==> config.mk <==
export PLATFORM = asap7
export DESIGN_NAME = irrigation_scheduler
export DESIGN_NICKNAME = d
export VERILOG_FILES = /design/src/rtl/irrigation_pkg.sv /design/src/rtl/irrigation_timer.sv /design/src/rtl/irrigation_scheduler.sv
export SDC_FILE = /design/constraint.sdc
export NUM_CORES = 1
export LEC_CHECK = 0
export BUFFER_PORTS_ARGS = -buffer_cell BUFx2_ASAP7_75t_R
export CAP_MARGIN = 20
export CORE_UTILIZATION = 25
export CORNER = BC
export CTS_CLUSTER_DIAMETER = 10
export DETAILED_ROUTE_END_ITERATION = 16
export MAX_ROUTING_LAYER = M5
export SLEW_MARGIN = 20
export SYNTH_ARGS = -nofsm -noshare
export SYNTH_HDL_FRONTEND = slang
export SYNTH_SLANG_ARGS = --single-unit
==> constraint.sdc <==
# times in ps, capacitances in fF
create_clock -name clock -period 380 [get_ports clock]
set_clock_uncertainty 10 [all_clocks]
set_input_delay 0 -clock clock [delete_from_list [all_inputs] [get_ports clock]]
set_output_delay 0 -clock clock [all_outputs]
set_load 10 [all_outputs]
==> src/rtl/irrigation_pkg.sv <==
// -----------------------------------------------------------------------------
// irrigation_pkg
// Shared definitions for the irrigation scheduler slice.
//  - scheduler state enum and its encoding width
//  - default run durations, fill timeout and counter width
// Optional feature macro used elsewhere in this slice: IRRIGATION_FILL_TIMEOUT_EN
// -----------------------------------------------------------------------------
package irrigation_pkg;

   localparam int STATE_W = 3;

   typedef enum logic [STATE_W-1:0] {
      ST_IDLE     = 3'd0,
      ST_FILL     = 3'd1,
      ST_SPRINKLE = 3'd2,
      ST_DRIP     = 3'd3,
      ST_AGRO     = 3'd4,
      ST_FAULT    = 3'd5
   } state_e;

   localparam int          CNT_W_DEF           = 16;
   localparam int unsigned SPRINKLE_CYCLES_DEF = 1000;
   localparam int unsigned DRIP_CYCLES_DEF     = 4000;
   localparam int unsigned AGRO_CYCLES_DEF     = 500;
   localparam int unsigned FILL_TIMEOUT_DEF    = 8000;

   // True for the three timed irrigation states.
   function automatic logic is_run_state(state_e s);
      return (s == ST_SPRINKLE) || (s == ST_DRIP) || (s == ST_AGRO);
   endfunction

endpackage

==> src/rtl/irrigation_timer.sv <==
// -----------------------------------------------------------------------------
// irrigation_timer
// Down counter with synchronous load, gated decrement and zero flag. One
// instance is shared between the irrigation run durations and the optional
// fill timeout, since only one of them is ever active at a time.
// Ports:
//   clock, reset   system clock, asynchronous active-high reset (count -> 0)
//   load, load_val load count with load_val (takes priority over dec)
//   dec            decrement by one; holds at zero
//   zero           count equals zero
// -----------------------------------------------------------------------------
module irrigation_timer #(
   parameter int CNT_W = 16
) (
   input  logic             clock,
   input  logic             reset,
   input  logic             load,
   input  logic [CNT_W-1:0] load_val,
   input  logic             dec,
   output logic             zero
);

   logic [CNT_W-1:0] count_q;
   logic [CNT_W-1:0] count_d;

   // Next count: a load restarts the timer, otherwise count down and
   // saturate at zero so a late dec cannot wrap around.
   always_comb begin
      count_d = count_q;
      if (load) begin
         count_d = load_val;
      end else if (dec && (count_q != '0)) begin
         count_d = count_q - 1'b1;
      end
   end

   // Count register.
   always_ff @(posedge clock or posedge reset) begin
      if (reset) begin
         count_q <= '0;
      end else begin
         count_q <= count_d;
      end
   end

   assign zero = (count_q == '0);

endmodule

==> src/rtl/irrigation_scheduler.sv <==
// -----------------------------------------------------------------------------
// irrigation_scheduler
// Arbitrates tank refill and three irrigation requesters (sprinkling, drip,
// agrodefensive) and drives exactly one consumer at a time for a timed run.
// Priority in IDLE: refill > agro > sprinkling/drip (round-robin).
// Ports:
//   clock, reset                 system clock, asynchronous active-high reset
//   switch                       system enable; low forces IDLE, clears fault
//   levelLow, levelFull          tank level sensors
//   reqSprinkling/reqDrip/reqAgro level-sensitive requests
//   sprinkling, drip, agrodefensiveSprinkler  actuators (Moore, registered)
//   inletValve, outletValve      tank valves
//   alarm                        fault indication
//   doneSprinkling/doneDrip/doneAgro  one-cycle pulse on completed run
//   busy                         state is neither IDLE nor FAULT
// Optional feature: define IRRIGATION_FILL_TIMEOUT_EN to fault when FILL
// lasts FILL_TIMEOUT cycles without levelFull.
// -----------------------------------------------------------------------------
module irrigation_scheduler
   import irrigation_pkg::*;
#(
   parameter int          CNT_W           = CNT_W_DEF,
   parameter int unsigned SPRINKLE_CYCLES = SPRINKLE_CYCLES_DEF,
   parameter int unsigned DRIP_CYCLES     = DRIP_CYCLES_DEF,
   parameter int unsigned AGRO_CYCLES     = AGRO_CYCLES_DEF,
   parameter int unsigned FILL_TIMEOUT    = FILL_TIMEOUT_DEF
) (
   input  logic clock,
   input  logic reset,
   input  logic switch,
   input  logic levelLow,
   input  logic levelFull,
   input  logic reqSprinkling,
   input  logic reqDrip,
   input  logic reqAgro,
   output logic sprinkling,
   output logic drip,
   output logic agrodefensiveSprinkler,
   output logic inletValve,
   output logic outletValve,
   output logic alarm,
   output logic doneSprinkling,
   output logic doneDrip,
   output logic doneAgro,
   output logic busy
);

   // Durations must fit the counter and be non-zero.
   localparam longint unsigned CNT_LIMIT = 64'd1 << CNT_W;
   if (longint'(SPRINKLE_CYCLES) < 1 || longint'(SPRINKLE_CYCLES) >= CNT_LIMIT ||
       longint'(DRIP_CYCLES)     < 1 || longint'(DRIP_CYCLES)     >= CNT_LIMIT ||
       longint'(AGRO_CYCLES)     < 1 || longint'(AGRO_CYCLES)     >= CNT_LIMIT ||
       longint'(FILL_TIMEOUT)    < 1 || longint'(FILL_TIMEOUT)    >= CNT_LIMIT) begin : g_bad_cfg
      $error("irrigation_scheduler: cycle parameters must be >= 1 and < 2**CNT_W");
   end

   state_e           state_q, state_d;
   logic             last_was_drip_q, last_was_drip_d;
   logic             sprinkling_q, sprinkling_d;
   logic             drip_q, drip_d;
   logic             agro_q, agro_d;
   logic             inlet_q, inlet_d;
   logic             outlet_q, outlet_d;
   logic             alarm_q, alarm_d;
   logic             done_spr_q, done_spr_d;
   logic             done_drip_q, done_drip_d;
   logic             done_agro_q, done_agro_d;
   logic             busy_q, busy_d;

   logic             tmr_load;
   logic [CNT_W-1:0] tmr_load_val;
   logic             tmr_dec;
   logic             tmr_zero;

   irrigation_timer #(.CNT_W(CNT_W)) u_timer (
      .clock    (clock),
      .reset    (reset),
      .load     (tmr_load),
      .load_val (tmr_load_val),
      .dec      (tmr_dec),
      .zero     (tmr_zero)
   );

   // Next-state, round-robin bookkeeping and timer control. A run ends when
   // the timer is already at zero, so a loaded value of C-1 gives C cycles.
   // An aborted run leaves last_was_drip alone so that requester keeps its turn.
   always_comb begin
      state_d         = state_q;
      last_was_drip_d = last_was_drip_q;
      done_spr_d      = 1'b0;
      done_drip_d     = 1'b0;
      done_agro_d     = 1'b0;
      tmr_load        = 1'b0;
      tmr_load_val    = '0;
      tmr_dec         = 1'b0;

      if (!switch) begin
         state_d = ST_IDLE;
      end else begin
         case (state_q)
            ST_IDLE: begin
               if (levelLow) begin
                  state_d = ST_FILL;
               end else if (reqAgro) begin
                  state_d = ST_AGRO;
               end else if (reqSprinkling && reqDrip) begin
                  state_d = last_was_drip_q ? ST_SPRINKLE : ST_DRIP;
               end else if (reqSprinkling) begin
                  state_d = ST_SPRINKLE;
               end else if (reqDrip) begin
                  state_d = ST_DRIP;
               end
            end
            ST_FILL: begin
               if (levelLow && levelFull) begin
                  state_d = ST_FAULT;
               end else if (levelFull) begin
                  state_d = ST_IDLE;
`ifdef IRRIGATION_FILL_TIMEOUT_EN
               end else if (tmr_zero) begin
                  state_d = ST_FAULT;
               end else begin
                  tmr_dec = 1'b1;
`endif
               end
            end
            ST_SPRINKLE, ST_DRIP, ST_AGRO: begin
               if (levelLow) begin
                  state_d = ST_FILL;
               end else if (tmr_zero) begin
                  state_d     = ST_IDLE;
                  done_spr_d  = (state_q == ST_SPRINKLE);
                  done_drip_d = (state_q == ST_DRIP);
                  done_agro_d = (state_q == ST_AGRO);
                  if (state_q == ST_SPRINKLE) begin
                     last_was_drip_d = 1'b0;
                  end else if (state_q == ST_DRIP) begin
                     last_was_drip_d = 1'b1;
                  end
               end else begin
                  tmr_dec = 1'b1;
               end
            end
            ST_FAULT: begin
               state_d = ST_FAULT;
            end
            default: begin
               state_d = ST_IDLE;
            end
         endcase
      end

      // Entering a timed state restarts the shared timer.
      if (state_d != state_q) begin
         case (state_d)
            ST_SPRINKLE: begin
               tmr_load     = 1'b1;
               tmr_load_val = CNT_W'(SPRINKLE_CYCLES - 1);
            end
            ST_DRIP: begin
               tmr_load     = 1'b1;
               tmr_load_val = CNT_W'(DRIP_CYCLES - 1);
            end
            ST_AGRO: begin
               tmr_load     = 1'b1;
               tmr_load_val = CNT_W'(AGRO_CYCLES - 1);
            end
`ifdef IRRIGATION_FILL_TIMEOUT_EN
            ST_FILL: begin
               tmr_load     = 1'b1;
               tmr_load_val = CNT_W'(FILL_TIMEOUT - 1);
            end
`endif
            default: begin
               tmr_load = 1'b0;
            end
         endcase
      end
   end

   // Moore outputs decoded from the next state so they register alongside it.
   always_comb begin
      sprinkling_d = (state_d == ST_SPRINKLE);
      drip_d       = (state_d == ST_DRIP);
      agro_d       = (state_d == ST_AGRO);
      inlet_d      = (state_d == ST_FILL);
      outlet_d     = is_run_state(state_d);
      alarm_d      = (state_d == ST_FAULT);
      busy_d       = (state_d != ST_IDLE) && (state_d != ST_FAULT);
   end

   // State, round-robin bit and registered outputs.
   always_ff @(posedge clock or posedge reset) begin
      if (reset) begin
         state_q         <= ST_IDLE;
         last_was_drip_q <= 1'b0;
         sprinkling_q    <= 1'b0;
         drip_q          <= 1'b0;
         agro_q          <= 1'b0;
         inlet_q         <= 1'b0;
         outlet_q        <= 1'b0;
         alarm_q         <= 1'b0;
         done_spr_q      <= 1'b0;
         done_drip_q     <= 1'b0;
         done_agro_q     <= 1'b0;
         busy_q          <= 1'b0;
      end else begin
         state_q         <= state_d;
         last_was_drip_q <= last_was_drip_d;
         sprinkling_q    <= sprinkling_d;
         drip_q          <= drip_d;
         agro_q          <= agro_d;
         inlet_q         <= inlet_d;
         outlet_q        <= outlet_d;
         alarm_q         <= alarm_d;
         done_spr_q      <= done_spr_d;
         done_drip_q     <= done_drip_d;
         done_agro_q     <= done_agro_d;
         busy_q          <= busy_d;
      end
   end

   assign sprinkling             = sprinkling_q;
   assign drip                   = drip_q;
   assign agrodefensiveSprinkler = agro_q;
   assign inletValve             = inlet_q;
   assign outletValve            = outlet_q;
   assign alarm                  = alarm_q;
   assign doneSprinkling         = done_spr_q;
   assign doneDrip               = done_drip_q;
   assign doneAgro               = done_agro_q;
   assign busy                   = busy_q;

endmodule
# Yosys cells after proc, flatten, opt, wreduce, memory -nomap -nowiden
# Index checks and enable logic that the tools add are counted.
dict set report word_totals {
  register_bits 30
  inputBits 8
  output_inout_bits 10
  wordCells 78
}
dict set report op_classes {
  add_sub_neg 1
  eq_ne 12
  muxes 36
  n_bitwise 1
  n_reduce_logical 15
}
# op count
set ops {}
lappend ops {{$pmux 12 s3} 1}
lappend ops {{$mux 16} 2}
lappend ops {{$mux 3} 10}
lappend ops {{$mux 1} 21}
lappend ops {{$logic_not 16->1} 1}
lappend ops {{$reduce_bool 16->1} 1}
lappend ops {{$sub 16x1->16 const B} 1}
lappend ops {{$eq 3x2->1 const B} 4}
lappend ops {{$eq 3x3->1 const B} 4}
lappend ops {{$mux 12} 1}
lappend ops {{$pmux 3 s4} 1}
lappend ops {{$eq 3x1->1 const B} 2}
lappend ops {{$reduce_or 3->1} 2}
lappend ops {{$reduce_and 5->1} 1}
lappend ops {{$logic_and 1x1->1} 4}
lappend ops {{$reduce_bool 2->1} 2}
lappend ops {{$logic_not 3->1} 1}
lappend ops {{$ne 3x3->1} 1}
lappend ops {{$ne 3x3->1 const B} 1}
lappend ops {{$reduce_bool 3->1} 1}
lappend ops {{$logic_or 1x1->1} 2}
lappend ops {{$not 1->1} 1}

# Logic depth before layout (Yosys ltp)
# Gate-level depths: netlist of run 1.
dict set report logic_depth {
  word_depth 12
  depth_mapped 11
  ltp_nobuf 8
}

# Modules after synthesis
# Synthesis of run 1 repeated with hierarchy kept, for this count alone.
dict set report unflattened {
  hier_cells 236
  hier_area_um2 31.697
}
# module instances cells_per_inst area_per_inst_um2 seq_area_each_um2
set modules_own_cells {}
lappend modules_own_cells {irrigation_timer 1 142 19.056 6.065}
lappend modules_own_cells {irrigation_scheduler 1 94 12.641 5.307}

# Worst setup path after synthesis of run 1
# OpenSTA, ideal clock, no wires.
dict set report synth_timing {
  path_kind {reg-to-reg}
  start {reg u_timer.count_q[4]}
  end {reg u_timer.count_q[6]}
  setup_ps 5.7
  arrival_ps 239.9
  required_ps 364.3
  setup_slack_ps 124.4
  path_stages_with_launch 11
  n_path_buf 2
  synth_period_minus_slack_ps 255.6
  cell_sequence {DFFASRHQNx1 > AND5x2 > NAND2x2 > OR2x2 > BUFx6f > AO22x2 > OA31x2 > INVx6 > BUFx12f > OAI21x1 > AO221x2}
}
dict set report synth_between {
  elab_chain_cells 10
  word_cells_on_any_way 24
  classes_between {add/sub: 1; eq/ne: 4; mux: 14; reduce/logical: 5}
}
# element line_no
set synth_lines {}
lappend synth_lines {{start, declared} irrigation_timer.sv:23} ;# logic [CNT_W-1:0] count_q;
lappend synth_lines {{start signal, assigned} irrigation_timer.sv:42} ;# count_q <= count_d;
lappend synth_lines {{$logic_not 16->1} irrigation_timer.sv:46} ;# assign zero = (count_q == '0);
lappend synth_lines {{$mux 3} irrigation_scheduler.sv:130} ;# end else if (tmr_zero) begin
lappend synth_lines {{$mux 3} irrigation_scheduler.sv:128} ;# if (levelLow) begin
lappend synth_lines {{$pmux 3 s4} irrigation_scheduler.sv:100} ;# case (state_q)
lappend synth_lines {{$mux 3} irrigation_scheduler.sv:97} ;# if (!switch) begin
lappend synth_lines {{$eq 3x2->1 / $eq 3x3->1 (equally long branches)} irrigation_scheduler.sv:155} ;# case (state_d)
lappend synth_lines {{$reduce_or 3->1 (no line)} -}
lappend synth_lines {{$mux 1} irrigation_scheduler.sv:155}
lappend synth_lines {{$mux 1} irrigation_scheduler.sv:154} ;# if (state_d != state_q) begin
lappend synth_lines {{$mux 16 / $reduce_bool 2->1 (equally long branches)} -}
# Several ways; a longest one is shown, not always the timed one. The select of a mux whose other input is x is not followed.
# A chain may end at the register's enable or synchronous reset.

# Worst setup path after layout of run 1
dict set report layout_timing {
  start {reg state_q[0]}
  end {reg u_timer.count_q[6]}
}
dict set report layout_between {
  elab_chain_cells 12
  word_cells_on_any_way 32
  classes_between {eq/ne: 9; mux: 18; reduce/logical: 5}
}
# element line_no
set layout_lines {}
lappend layout_lines {{start, declared} irrigation_scheduler.sv:57} ;# state_e state_q, state_d;
lappend layout_lines {{start signal, assigned} irrigation_scheduler.sv:208} ;# state_q <= state_d;
lappend layout_lines {{$mux 3} irrigation_scheduler.sv:110} ;# end else if (reqDrip) begin
lappend layout_lines {{$mux 3} irrigation_scheduler.sv:108} ;# end else if (reqSprinkling) begin
lappend layout_lines {{$mux 3} irrigation_scheduler.sv:106} ;# end else if (reqSprinkling && reqDrip) begin
lappend layout_lines {{$mux 3} irrigation_scheduler.sv:104} ;# end else if (reqAgro) begin
lappend layout_lines {{$mux 3} irrigation_scheduler.sv:102} ;# if (levelLow) begin
lappend layout_lines {{$pmux 3 s4} irrigation_scheduler.sv:100}
lappend layout_lines {{$mux 3} irrigation_scheduler.sv:97}
lappend layout_lines {{$eq 3x2->1 / $eq 3x3->1 (equally long branches)} irrigation_scheduler.sv:155}
lappend layout_lines {{$reduce_or 3->1 (no line)} -}
lappend layout_lines {{$mux 1} irrigation_scheduler.sv:155}
lappend layout_lines {{$mux 1} irrigation_scheduler.sv:154}
lappend layout_lines {{$mux 16 / $reduce_bool 2->1 (equally long branches)} -}
# Several ways; a longest one is shown, not always the timed one.

==> flow_results.xml, run 1 <==
<?xml version="1.0" encoding="UTF-8"?>
<metrics>
  <group name="floorplan">
    <metric name="row_count" unit="">38</metric>
    <metric name="initial_core_util" unit="%">25.9</metric>
    <metric name="die_h" unit="µm">12.6</metric>
    <metric name="die_area" unit="µm²">158</metric>
    <metric name="chipWidth" unit="µm">12.6</metric>
    <metric name="core-area" unit="µm²">108</metric>
    <metric name="design.portCount" unit="">18</metric>
  </group>
  <group name="global_route">
    <metric name="largest_net_degree_at_the_start_of_global_routing" unit="">31</metric>
    <metric name="first_global_vias" unit="">1792</metric>
    <metric name="grt.overflow.total" unit="">0</metric>
    <metric name="wire_length_of_the_first_global_routing_pass" unit="µm">864</metric>
    <metric name="track_usage" unit="%">5.35</metric>
  </group>
  <group name="synthesis">
    <metric name="yosysSeqAreaShare" unit="%">40.7</metric>
    <metric name="synth_compound_area_share" unit="%">23.4</metric>
    <metric name="synth_xor_area_share" unit="%">0</metric>
    <metric name="dominant_combinational_cell_family_by_area_after_synthesis" unit="">simple AND/OR/NAND/NOR gates</metric>
    <metric name="post_synth_and_or_nand_nor_area_fraction" unit="%">26.1</metric>
    <metric name="synthesis_warning_total" unit="">1</metric>
    <metric name="async_reset_ff_share" unit="%">100</metric>
    <metric name="mappedNetlistArea" unit="µm²">28.0</metric>
    <metric name="syn-instance-count" unit="">204</metric>
    <metric name="postSynthAreaPerCell" unit="µm²">0.137</metric>
    <metric name="synth_fa_ha_area_share" unit="%">0</metric>
    <metric name="flip_flop_cell_with_the_highest_count_after_synthesis" unit="">DFFASRHQNx1_ASAP7_75t_R</metric>
    <metric name="netlist-cell-type-count" unit="">39</metric>
    <metric name="flops_latches_synth" unit="">30</metric>
  </group>
  <group name="cells_and_area">
    <metric name="nNetsFinal" unit="">262</metric>
    <metric name="areaGrowthSynthToFinish" unit="%">16.8</metric>
    <metric name="commonest_non_fill_non_tap_cell_in_the_layout" unit="">INVx1_ASAP7_75t_R</metric>
    <metric name="highest_count_cells_in_the_layout_ignoring_fill_and_taps" unit="">35 x INVx1_ASAP7_75t_R, 30 x DFFASRHQNx1_ASAP7_75t_R, 30 x TIEHIx1_ASAP7_75t_R</metric>
    <metric name="final_layout_size_suffix_gt1_share" unit="%">35.3</metric>
    <metric name="ant_cells" unit="">0</metric>
    <metric name="final_cell_count_no_fill" unit="">331</metric>
    <metric name="utilization" unit="%">30.2</metric>
  </group>
  <group name="sta">
    <metric name="period_minus_slack" unit="ps">297</metric>
    <metric name="final_min_period_over_clock_period" unit="%">78.2</metric>
    <metric name="grt_setup_unrepaired" unit="">false</metric>
    <metric name="relSlewSlack" unit="%">40.9</metric>
    <metric name="fmax" unit="MHz">3360</metric>
    <metric name="finalSetupViolCount" unit="">0</metric>
    <metric name="final_hold_viol_count" unit="">4</metric>
    <metric name="finalWorstSetupSlack" unit="ps">82.8</metric>
    <metric name="worstMarginPinSlew" unit="ps">189</metric>
    <metric name="final_max_slew_violation_count" unit="">0</metric>
    <metric name="totalNegativeSetupSlack" unit="ps">0</metric>
    <metric name="finalHoldWorstSlack" unit="ps">-0.302</metric>
  </group>
  <group name="run">
    <metric name="max-cap-violations" unit="">0</metric>
  </group>
  <group name="place">
    <metric name="io_buffer_count" unit="">17</metric>
    <metric name="dpl.hpwl" unit="µm">391</metric>
    <metric name="numPlacedInstances" unit="">319</metric>
    <metric name="place_congestion" unit="">0.563</metric>
    <metric name="dp_worst_setup_slack" unit="ps">87.4</metric>
  </group>
  <group name="worst_setup_path">
    <metric name="cp_data_arrival_time" unit="ps">312</metric>
    <metric name="cp.required" unit="ps">395</metric>
    <metric name="timing.setup.critical_path_class" unit="">flip-flop to flip-flop</metric>
    <metric name="cp-end-kind" unit="">flip-flop</metric>
    <metric name="startpoint_type" unit="">flip-flop</metric>
    <metric name="crit_fanout" unit="">17</metric>
  </group>
  <group name="route">
    <metric name="vias" unit="">1937</metric>
    <metric name="drt_pre_antenna_iters" unit="">2</metric>
    <metric name="drt_wl_total" unit="µm">520</metric>
    <metric name="detailroute.wirelength.m3" unit="µm">239</metric>
    <metric name="routed_via_density" unit="">5.85</metric>
    <metric name="first_iter_violations" unit="">37</metric>
    <metric name="routed_wl_per_cell" unit="µm">1.57</metric>
    <metric name="detail-route-antenna-nets" unit="">0</metric>
    <metric name="route.layer.m2.wl" unit="µm">237</metric>
    <metric name="top_layer" unit="">M5</metric>
    <metric name="route.detailed.drc" unit="">0</metric>
    <metric name="dr_wl_m4" unit="µm">34</metric>
  </group>
  <group name="clock_tree">
    <metric name="clock_transition_at_the_registers_of_the_reported_paths" unit="ps">24</metric>
    <metric name="h-tree-depth" unit="">2</metric>
    <metric name="cts.sink_count" unit="">30</metric>
    <metric name="cts_buffers" unit="">5</metric>
    <metric name="tritoncts" unit="">done</metric>
    <metric name="clkLatencyLatePin" unit="ps">38</metric>
    <metric name="ctsRootBufferMaster" unit="">BUFx2_ASAP7_75t_R</metric>
    <metric name="max-clock-path-buffers" unit="">2</metric>
  </group>
  <group name="pwr">
    <metric name="power.ir.vdd_worst" unit="mV">2.40</metric>
    <metric name="p_per_area" unit="nW/µm²">11600</metric>
    <metric name="leakagePower" unit="nW">16.3</metric>
    <metric name="post-layout-total-power" unit="µW">378</metric>
  </group>
  <group name="hold_path">
    <metric name="worstHoldPathType" unit="">input pin to asynchronous set/reset pin</metric>
  </group>
  <group name="run_status">
    <metric name="violations" unit="">negative hold slack</metric>
    <metric name="outcome" unit="">finished with violations</metric>
  </group>
</metrics>
## routing by layer
layer  global-route usage [%]  up-vias
M7                          -        -
M4                       1.43       12
M6                          -        0
M2                       10.6     1075
M1                          -      762
M5                      0.789        0
M3                       7.37       88
## synth_stat cells (3+ instances only)
master / instances / area share (%)
AND4x1_ASAP7_75t_R: 5 / 1.8
NOR2x1_ASAP7_75t_R: 3 / 0.94
AO21x1_ASAP7_75t_R: 6 / 1.9
NAND2x1_ASAP7_75t_R: 9 / 2.8
OA21x2_ASAP7_75t_R: 18 / 6.6
AND3x1_ASAP7_75t_R: 15 / 4.7
AOI21x1_ASAP7_75t_R: 8 / 3.3
OR3x1_ASAP7_75t_R: 6 / 1.9
AND2x2_ASAP7_75t_R: 17 / 5.3
INVx1_ASAP7_75t_R: 35 / 5.5
OR2x2_ASAP7_75t_R: 4 / 1.3
OA211x2_ASAP7_75t_R: 3 / 1.3
OA22x2_ASAP7_75t_R: 3 / 1.6
OAI21x1_ASAP7_75t_R: 6 / 2.5
BUFx6f_ASAP7_75t_R: 3 / 1.6
DFFASRHQNx1_ASAP7_75t_R: 30 / 41
## worst max-delay path: stages, from the launching register on
cell and delay, ps:
DFFASRHQNx1_ASAP7_75t_R 66, OR2x2_ASAP7_75t_R 25, OA21x2_ASAP7_75t_R 22, NOR3x1_ASAP7_75t_R 14, OR3x1_ASAP7_75t_R 21, OR5x1_ASAP7_75t_R 73, OAI21x1_ASAP7_75t_R 23, AO221x2_ASAP7_75t_R 25
## timing repair
action | in CTS | in global routing
gates resized for setup | 0 | 0
hold buffers | 4 | 0
hold endpoints to repair | 6 | 0
setup buffers | 0 | 0
## per-stage QoR
step,hold slack (ps),cell area (µm²)
floorplan,-0.766,29.2
global placement,21.2,31.7
detailed placement,21.8,31.7
CTS,0.187,32.7
global route,0.963,32.7
finish,-0.302,32.7
## state kept, by name (all words and copies together) (netlist names)
register / cells
alarm: 1
outletValve: 1
drip: 1
doneDrip: 1
last_was_drip_q: 1
doneAgro: 1
busy: 1
agrodefensiveSprinkler: 1
sprinkling: 1
doneSprinkling: 1
inletValve: 1
u_timer.count_q: 16
state_q: 3
## path summary, 6_finish.rpt
| kind | slack [ps] | to | cells past startpoint | from |
|---|---|---|---|---|
| setup / recovery | 83 | u_timer.count_q[6]$_DFFE_PP0P_ | 7 | state_q[0]$_DFF_PP0_ |
| hold / removal | -0.3 | outletValve$_DFF_PP0_ | 2 | reset |
| setup reg to reg | 83 | u_timer.count_q[6]$_DFFE_PP0P_ | 7 | state_q[0]$_DFF_PP0_ |
| hold reg to reg | 29 | last_was_drip_q$_DFFE_PP0P_ | 1 | last_was_drip_q$_DFFE_PP0P_ |
| max in group asynchronous | 333 | doneSprinkling$_DFF_PP0_ | 2 | reset |
| min in group clock | 0.8 | alarm$_DFF_PP0_ | 5 | reqAgro |
## where the power goes
group	internal (mW)	total [mW]	leakage, nW	switching (mW)
sequential	0.134	0.166	3.34	0.0319
combinational	0.0593	0.135	12.5	0.0760
clock	0.0323	0.0768	0.468	0.0445
## final cells by class
type                    count  area [µm²]
repair buffers             21        1.53
tie cells                  30        1.31
multi-input cells         129        13.8
flip-flops and latches     30        11.4
clock inverters             2       0.146
well taps                  76        2.22
clock buffers               6       0.539
inverters                  37        1.71
fillers                   523        75.4
## cell families after synthesis
kind of cell | after synthesis
compound gates | 55
buf+inv | 44
flops | 30
other cells | 1
simple gates | 74
No activity file was read; power rests on OpenSTA's default activity.
==> run 2, diff against run 1 <==
- clock period: 380 -> 270 ps (I/O delays scaled with it)
==> run 2 against run 1 <==
Wire length grew 1.5%. Largest power group unchanged. Combinational power rose by 61%. Clock power rose by 72%. Utilization grew 1.2 points. Die area stayed put. Power up 52%. The run now ends clean. Cell area increased by 3.8%. Register-to-register slack worse by 72 ps. Clock-buffer cell count up 1. Critical path type unchanged.
==> flow_results.xml, run 2 (same netlist as run 1, synthesis figures left out) <==
<?xml version="1.0" encoding="UTF-8"?>
<metrics>
  <group name="cells_and_area">
    <metric name="commonest_non_fill_non_tap_cell_in_the_layout" unit="">INVx1_ASAP7_75t_R</metric>
    <metric name="ant_cells" unit="">0</metric>
    <metric name="final_cell_count_no_fill" unit="">343</metric>
    <metric name="final_layout_size_suffix_gt1_share" unit="%">38.2</metric>
    <metric name="nNetsFinal" unit="">274</metric>
    <metric name="largest_register" unit="">u_timer.count_q</metric>
    <metric name="areaGrowthSynthToFinish" unit="%">21.3</metric>
    <metric name="finish.instance_area" unit="µm²">33.9</metric>
    <metric name="layout_top_registers" unit="">u_timer.count_q x16, state_q x3</metric>
    <metric name="highest_count_cells_in_the_layout_ignoring_fill_and_taps" unit="">35 x INVx1_ASAP7_75t_R, 30 x DFFASRHQNx1_ASAP7_75t_R, 30 x TIEHIx1_ASAP7_75t_R</metric>
    <metric name="largest_register_ff_count" unit="">16</metric>
  </group>
  <group name="route">
    <metric name="drt_wl_total" unit="µm">528</metric>
    <metric name="detail-route-antenna-nets" unit="">0</metric>
    <metric name="drt_pre_antenna_iters" unit="">3</metric>
    <metric name="route.detailed.drc" unit="">0</metric>
    <metric name="first_iter_violations" unit="">61</metric>
    <metric name="vias" unit="">1982</metric>
    <metric name="routed_wl_per_cell" unit="µm">1.54</metric>
    <metric name="routed_via_density" unit="">5.78</metric>
  </group>
  <group name="pwr">
    <metric name="post-layout-total-power" unit="µW">576</metric>
    <metric name="p_per_area" unit="nW/µm²">17000</metric>
    <metric name="leakagePower" unit="nW">17.6</metric>
    <metric name="power.ir.vdd_worst" unit="mV">3.89</metric>
  </group>
  <group name="hold_path">
    <metric name="worstHoldPathType" unit="">input pin to flip-flop</metric>
    <metric name="holdPathEnd" unit="">alarm$_DFF_PP0_</metric>
    <metric name="timing.hold.worst_path_depth" unit="">5</metric>
    <metric name="holdCritStartpoint" unit="">reqAgro</metric>
  </group>
  <group name="place">
    <metric name="dpl.hpwl" unit="µm">397</metric>
    <metric name="io_buffer_count" unit="">17</metric>
    <metric name="place_congestion" unit="">0.632</metric>
    <metric name="numPlacedInstances" unit="">329</metric>
    <metric name="dp_worst_setup_slack" unit="ps">18.5</metric>
    <metric name="placed_cell_area" unit="µm²">32.6</metric>
  </group>
  <group name="worst_setup_path">
    <metric name="reg2reg_from" unit="">u_timer.count_q[12]$_DFFE_PP0P_</metric>
    <metric name="reg2regPathDepth" unit="">8</metric>
    <metric name="critical-path-top-delay-family" unit="">simple AND/OR/NAND/NOR gates</metric>
    <metric name="cp_data_arrival_time" unit="ps">274</metric>
    <metric name="critPathBufInv" unit="">1</metric>
    <metric name="reg2reg_slack" unit="ps">11</metric>
    <metric name="startpoint_type" unit="">flip-flop</metric>
    <metric name="timing.critical_path.slowest_cell_delay" unit="ps">54</metric>
    <metric name="cp.required" unit="ps">284</metric>
    <metric name="cp-end-kind" unit="">flip-flop</metric>
    <metric name="timing.rr.end" unit="">u_timer.count_q[6]$_DFFE_PP0P_</metric>
    <metric name="cpMaxStageDelayCell" unit="">DFFASRHQNx1_ASAP7_75t_R</metric>
    <metric name="cp_cell_sequence" unit="">AND4x1, NAND2x1, OR2x2, AO22x2, OA31x2, INVx6, AND3x1, AO221x2</metric>
    <metric name="crit_fanout" unit="">18</metric>
    <metric name="timing.setup.critical_path_class" unit="">flip-flop to flip-flop</metric>
  </group>
  <group name="sta">
    <metric name="final_min_period_over_clock_period" unit="%">96.0</metric>
    <metric name="relSlewSlack" unit="%">40.7</metric>
    <metric name="totalNegativeSetupSlack" unit="ps">0</metric>
    <metric name="finalSetupViolCount" unit="">0</metric>
    <metric name="period_minus_slack" unit="ps">259</metric>
    <metric name="finalWorstSetupSlack" unit="ps">10.7</metric>
    <metric name="worstMarginPinSlew" unit="ps">190</metric>
    <metric name="final_max_slew_violation_count" unit="">0</metric>
    <metric name="final_hold_viol_count" unit="">0</metric>
    <metric name="fmax" unit="MHz">3860</metric>
    <metric name="grt_setup_unrepaired" unit="">false</metric>
  </group>
  <group name="run">
    <metric name="max-cap-violations" unit="">0</metric>
  </group>
  <group name="floorplan">
    <metric name="die_area" unit="µm²">158</metric>
    <metric name="chipWidth" unit="µm">12.6</metric>
    <metric name="core-area" unit="µm²">108</metric>
    <metric name="die_h" unit="µm">12.6</metric>
    <metric name="initial_core_util" unit="%">25.9</metric>
    <metric name="design.portCount" unit="">18</metric>
    <metric name="row_count" unit="">38</metric>
  </group>
  <group name="global_route">
    <metric name="first_global_vias" unit="">1794</metric>
    <metric name="grt.overflow.total" unit="">0</metric>
    <metric name="largest_net_degree_at_the_start_of_global_routing" unit="">31</metric>
    <metric name="track_usage" unit="%">5.34</metric>
    <metric name="wire_length_of_the_first_global_routing_pass" unit="µm">856</metric>
  </group>
  <group name="run_status">
    <metric name="outcome" unit="">completed</metric>
  </group>
  <group name="clock_tree">
    <metric name="ctsRootBufferMaster" unit="">BUFx2_ASAP7_75t_R</metric>
    <metric name="h-tree-depth" unit="">2</metric>
    <metric name="cts_buffers" unit="">5</metric>
    <metric name="clkLatencyLatePin" unit="ps">38</metric>
    <metric name="max-clock-path-buffers" unit="">2</metric>
    <metric name="clock_transition_at_the_registers_of_the_reported_paths" unit="ps">24</metric>
    <metric name="post_cts_resize_count" unit="">0</metric>
    <metric name="tritoncts" unit="">done</metric>
    <metric name="cts.sink_count" unit="">30</metric>
  </group>
</metrics>
-- run 2: changes by cell type in the layout (fill, tap and decap cells not counted) --
cell,delta
BUFx3_ASAP7_75t_R,+9
BUFx2_ASAP7_75t_R,+2
INVx3_ASAP7_75t_R,-2
BUFx12_ASAP7_75t_R,+1
BUFx6f_ASAP7_75t_R,+1
INVx4_ASAP7_75t_R,+1
-- run 2: area by class of cell --
class,count,area [µm²]
inverter,37,1.71
tie,30,1.31
timing repair buffer,33,2.61
clock inverter,1,0.0875
sequential,30,11.4
fill,542,74.1
clock buffer,7,0.773
multi-input combinational,129,13.8
tap,76,2.22
-- run 2: worst reg2reg max path, stage delays in order, from the launching register on --
cell,delay (ps)
DFFASRHQNx1_ASAP7_75t_R,54
AND4x1_ASAP7_75t_R,32
NAND2x1_ASAP7_75t_R,16
OR2x2_ASAP7_75t_R,30
AO22x2_ASAP7_75t_R,25
OA31x2_ASAP7_75t_R,23
INVx6_ASAP7_75t_R,16
AND3x1_ASAP7_75t_R,25
AO221x2_ASAP7_75t_R,18
-- run 2: what timing repair did --
item,4_1_cts,5_1_grt
hold buffers,6,0
setup buffers,0,0
endpoints found under the hold margin,18,0
-- run 2: layer usage --
| metal | global-route usage, % | vias to the layer above | wire length (µm) |
|---|---|---|---|
| M7 | - | - | 0 |
| M6 | - | 0 | 0 |
| M5 | 0.814 | 0 | 8 |
| M4 | 1.50 | 14 | 43 |
| M3 | 7.14 | 105 | 234 |
| M2 | 10.7 | 1077 | 242 |
| M1 | - | 786 | - |
-- run 2: power by group --
| group | total [mW] | leakage [nW] | internal [mW] | switching [mW] |
|---|---|---|---|---|
| sequential | 0.226 | 3.34 | 0.189 | 0.0370 |
| combinational | 0.218 | 13.6 | 0.0982 | 0.120 |
| clock | 0.132 | 0.663 | 0.0687 | 0.0630 |
| total | 0.576 | 17.6 | 0.356 | 0.220 |
-- run 2: worst max path at each step --
stage / startpoint / to / slack, ps / cells past startpoint
floorplan: u_timer.count_q[4]$_DFFE_PP0P_ / u_timer.count_q[6]$_DFFE_PP0P_ / 14 / 10
finish: u_timer.count_q[12]$_DFFE_PP0P_ / u_timer.count_q[6]$_DFFE_PP0P_ / 11 / 8
global route: u_timer.count_q[12]$_DFFE_PP0P_ / u_timer.count_q[6]$_DFFE_PP0P_ / 3 / 8
CTS: u_timer.count_q[12]$_DFFE_PP0P_ / u_timer.count_q[6]$_DFFE_PP0P_ / 13 / 8
detailed placement: u_timer.count_q[12]$_DFFE_PP0P_ / u_timer.count_q[11]$_DFFE_PP0P_ / 19 / 8
global placement: u_timer.count_q[12]$_DFFE_PP0P_ / u_timer.count_q[11]$_DFFE_PP0P_ / 20 / 8
-- run 2: metrics by stage --
stage,hold slack (ps),utilization (%)
finish,0.815,31.4
global placement,21.4,30.2
detailed placement,22.0,30.2
global route,1.82,31.4
CTS,0.315,31.4
floorplan,-0.766,-
==> run 3, diff against run 2 <==
- BUFFER_PORTS_ARGS: -buffer_cell BUFx2_ASAP7_75t_R -> not set
- DONT_BUFFER_PORTS: not set -> 1
- SLEW_MARGIN: 20 -> 10
==> run 3 against run 2 <==
The run now ends with negative hold slack unresolved. Wire length rose by 1.9%. Maximum frequency fell by 0.90%. Sequential share of layout area rose by 0.50 points. Clock power rose by 6%. Cell area fell by 1.5%. Sequential power barely moved.
==> flow_results.xml, run 3 (same netlist as run 1, synthesis figures left out) <==
<?xml version="1.0" encoding="UTF-8"?>
<metrics>
  <group name="run_status">
    <metric name="outcome" unit="">finished with violations</metric>
    <metric name="violations" unit="">negative hold slack</metric>
  </group>
  <group name="sta">
    <metric name="finalHoldWorstSlack" unit="ps">-2.10</metric>
    <metric name="final_max_slew_violation_count" unit="">0</metric>
    <metric name="totalNegativeSetupSlack" unit="ps">0</metric>
    <metric name="period_minus_slack" unit="ps">262</metric>
    <metric name="fmax" unit="MHz">3820</metric>
    <metric name="final_hold_viol_count" unit="">12</metric>
    <metric name="worstMarginPinSlew" unit="ps">190</metric>
    <metric name="grt_setup_unrepaired" unit="">false</metric>
    <metric name="final_min_period_over_clock_period" unit="%">96.9</metric>
    <metric name="finalSetupViolCount" unit="">0</metric>
    <metric name="relSlewSlack" unit="%">40.5</metric>
  </group>
  <group name="worst_setup_path">
    <metric name="cp.required" unit="ps">286</metric>
    <metric name="cp_cell_sequence" unit="">AND2x2, AND4x1, AOI21x1, AO21x1, OA31x2, BUFx3, OR2x4, OA22x2</metric>
    <metric name="cp-end-kind" unit="">flip-flop</metric>
    <metric name="cp_data_arrival_time" unit="ps">277</metric>
    <metric name="crit_fanout" unit="">7</metric>
    <metric name="timing.setup.critical_path_class" unit="">flip-flop to flip-flop</metric>
    <metric name="timing.critical_path.slowest_cell_delay" unit="ps">62</metric>
    <metric name="startpoint_type" unit="">flip-flop</metric>
    <metric name="cpMaxStageDelayCell" unit="">DFFASRHQNx1_ASAP7_75t_R</metric>
  </group>
  <group name="route">
    <metric name="drt_wl_total" unit="µm">538</metric>
    <metric name="routed_via_density" unit="">5.97</metric>
    <metric name="detailroute.wirelength.m3" unit="µm">252</metric>
    <metric name="first_iter_violations" unit="">63</metric>
    <metric name="dr_wl_m4" unit="µm">48</metric>
    <metric name="vias" unit="">2000</metric>
    <metric name="detail-route-antenna-nets" unit="">0</metric>
    <metric name="drt_pre_antenna_iters" unit="">4</metric>
    <metric name="route.detailed.drc" unit="">0</metric>
    <metric name="routed_wl_per_cell" unit="µm">1.61</metric>
    <metric name="route.layer.m2.wl" unit="µm">224</metric>
  </group>
  <group name="cells_and_area">
    <metric name="layout_top_registers" unit="">u_timer.count_q x16, state_q x3</metric>
    <metric name="highest_count_cells_in_the_layout_ignoring_fill_and_taps" unit="">35 x INVx1_ASAP7_75t_R, 30 x DFFASRHQNx1_ASAP7_75t_R, 30 x TIEHIx1_ASAP7_75t_R</metric>
    <metric name="ant_cells" unit="">0</metric>
    <metric name="final.fill_count" unit="">519</metric>
    <metric name="largest_register_ff_count" unit="">16</metric>
    <metric name="commonest_non_fill_non_tap_cell_in_the_layout" unit="">INVx1_ASAP7_75t_R</metric>
    <metric name="nNetsFinal" unit="">266</metric>
    <metric name="utilization" unit="%">30.9</metric>
    <metric name="largest_register" unit="">u_timer.count_q</metric>
    <metric name="areaGrowthSynthToFinish" unit="%">19.6</metric>
    <metric name="final_layout_size_suffix_gt1_share" unit="%">36.3</metric>
  </group>
  <group name="floorplan">
    <metric name="design.portCount" unit="">18</metric>
    <metric name="core-area" unit="µm²">108</metric>
    <metric name="die_h" unit="µm">12.6</metric>
    <metric name="die_area" unit="µm²">158</metric>
    <metric name="initial_core_util" unit="%">25.9</metric>
    <metric name="chipWidth" unit="µm">12.6</metric>
    <metric name="row_count" unit="">38</metric>
  </group>
  <group name="global_route">
    <metric name="grt.overflow.total" unit="">0</metric>
    <metric name="first_global_vias" unit="">1806</metric>
    <metric name="track_usage" unit="%">5.47</metric>
    <metric name="largest_net_degree_at_the_start_of_global_routing" unit="">31</metric>
    <metric name="wire_length_of_the_first_global_routing_pass" unit="µm">874</metric>
  </group>
  <group name="clock_tree">
    <metric name="ctsRootBufferMaster" unit="">BUFx2_ASAP7_75t_R</metric>
    <metric name="max-clock-path-buffers" unit="">2</metric>
    <metric name="clkLatencyLatePin" unit="ps">39</metric>
    <metric name="clock_transition_at_the_registers_of_the_reported_paths" unit="ps">25</metric>
    <metric name="cts.sink_count" unit="">30</metric>
    <metric name="cts_buffers" unit="">5</metric>
    <metric name="post_cts_resize_count" unit="">0</metric>
    <metric name="tritoncts" unit="">done</metric>
    <metric name="h-tree-depth" unit="">2</metric>
  </group>
  <group name="hold_path">
    <metric name="worstHoldPathType" unit="">input pin to asynchronous set/reset pin</metric>
  </group>
  <group name="run">
    <metric name="max-cap-violations" unit="">0</metric>
  </group>
  <group name="pwr">
    <metric name="power.ir.vdd_worst" unit="mV">4.28</metric>
    <metric name="p_per_area" unit="nW/µm²">17500</metric>
    <metric name="leakagePower" unit="nW">17.5</metric>
  </group>
  <group name="place">
    <metric name="dpl.hpwl" unit="µm">393</metric>
    <metric name="place_congestion" unit="">0.619</metric>
    <metric name="io_buffer_count" unit="">0</metric>
  </group>
</metrics>
[run 3: where the power goes]
part | leakage [nW] | internal, mW | switching, mW
combinational | 13.5 | 0.0996 | 0.122
clock | 0.723 | 0.0767 | 0.0636
sequential | 3.34 | 0.189 | 0.0351
total | 17.5 | 0.365 | 0.220
[run 3: worst paths after layout]
kind	end	slack, ps	cells after the start	start
worst max-delay path	u_timer.count_q[11]$_DFFE_PP0P_	8	8	state_q[0]$_DFF_PP0_
max in group asynchronous	u_timer.count_q[7]$_DFFE_PP0P_	221	2	reset
worst max register to register	u_timer.count_q[11]$_DFFE_PP0P_	8	8	state_q[0]$_DFF_PP0_
worst min register to register	last_was_drip_q$_DFFE_PP0P_	30	1	last_was_drip_q$_DFFE_PP0P_
min in group clock	alarm$_DFF_PP0_	2	5	reqAgro
worst min-delay path	inletValve$_DFF_PP0_	-2	2	reset
[run 3: layout make-up]
cell class | count | area, µm² | area share [%]
multi-input cells | 129 | 13.8 | 41.4
flip-flops and latches | 30 | 11.4 | 34.0
well taps | 76 | 2.22 | 6.63
repair buffers | 25 | 2.07 | 6.20
inverters | 37 | 1.71 | 5.10
tie cells | 30 | 1.31 | 3.93
clock buffers | 7 | 0.831 | 2.49
clock inverters | 1 | 0.0729 | 0.218
[run 3: per-layer routing]
layer  vias up  global-route usage, %  share of wire, %
M1         770                      -                 -
M2        1099                   10.5                42
M3         107                   7.46                47
M4          24                   1.75               8.9
M5           0                  0.992               2.2
M6           0                      -                 0
M7           -                      -                 0
[run 3: stage by stage]
| step | instance area [µm²] | std cells | setup WS [ps] | power (mW) |
|---|---|---|---|---|
| 2_1_floorplan | 29.2 | 233 | 14.4 | 0.414 |
| 3_3_place_gp | 31.6 | 314 | 15.8 | 0.441 |
| 3_5_place_dp | 31.6 | 314 | 13.4 | 0.443 |
| 4_1_cts | 33.3 | 334 | 9.19 | 0.586 |
| 5_1_grt | 33.4 | 335 | 1.78 | 0.606 |
| 6_report | 33.4 | 335 | 8.33 | 0.585 |
[run 3: worst max-delay path: cells and delay by family (launching register included)]
| family | cells | cell delay (ps) |
|---|---|---|
| flops | 1 | 62 |
| compound gates | 4 | 87 |
| buf+inv | 1 | 21 |
| simple gates | 3 | 67 |
[run 3: what timing repair did]
item                                   4_1_cts  5_1_grt
hold buffers                                12        0
setup buffers                                0        1
endpoints found under the hold margin       53        0
setup endpoints to repair                    0        1
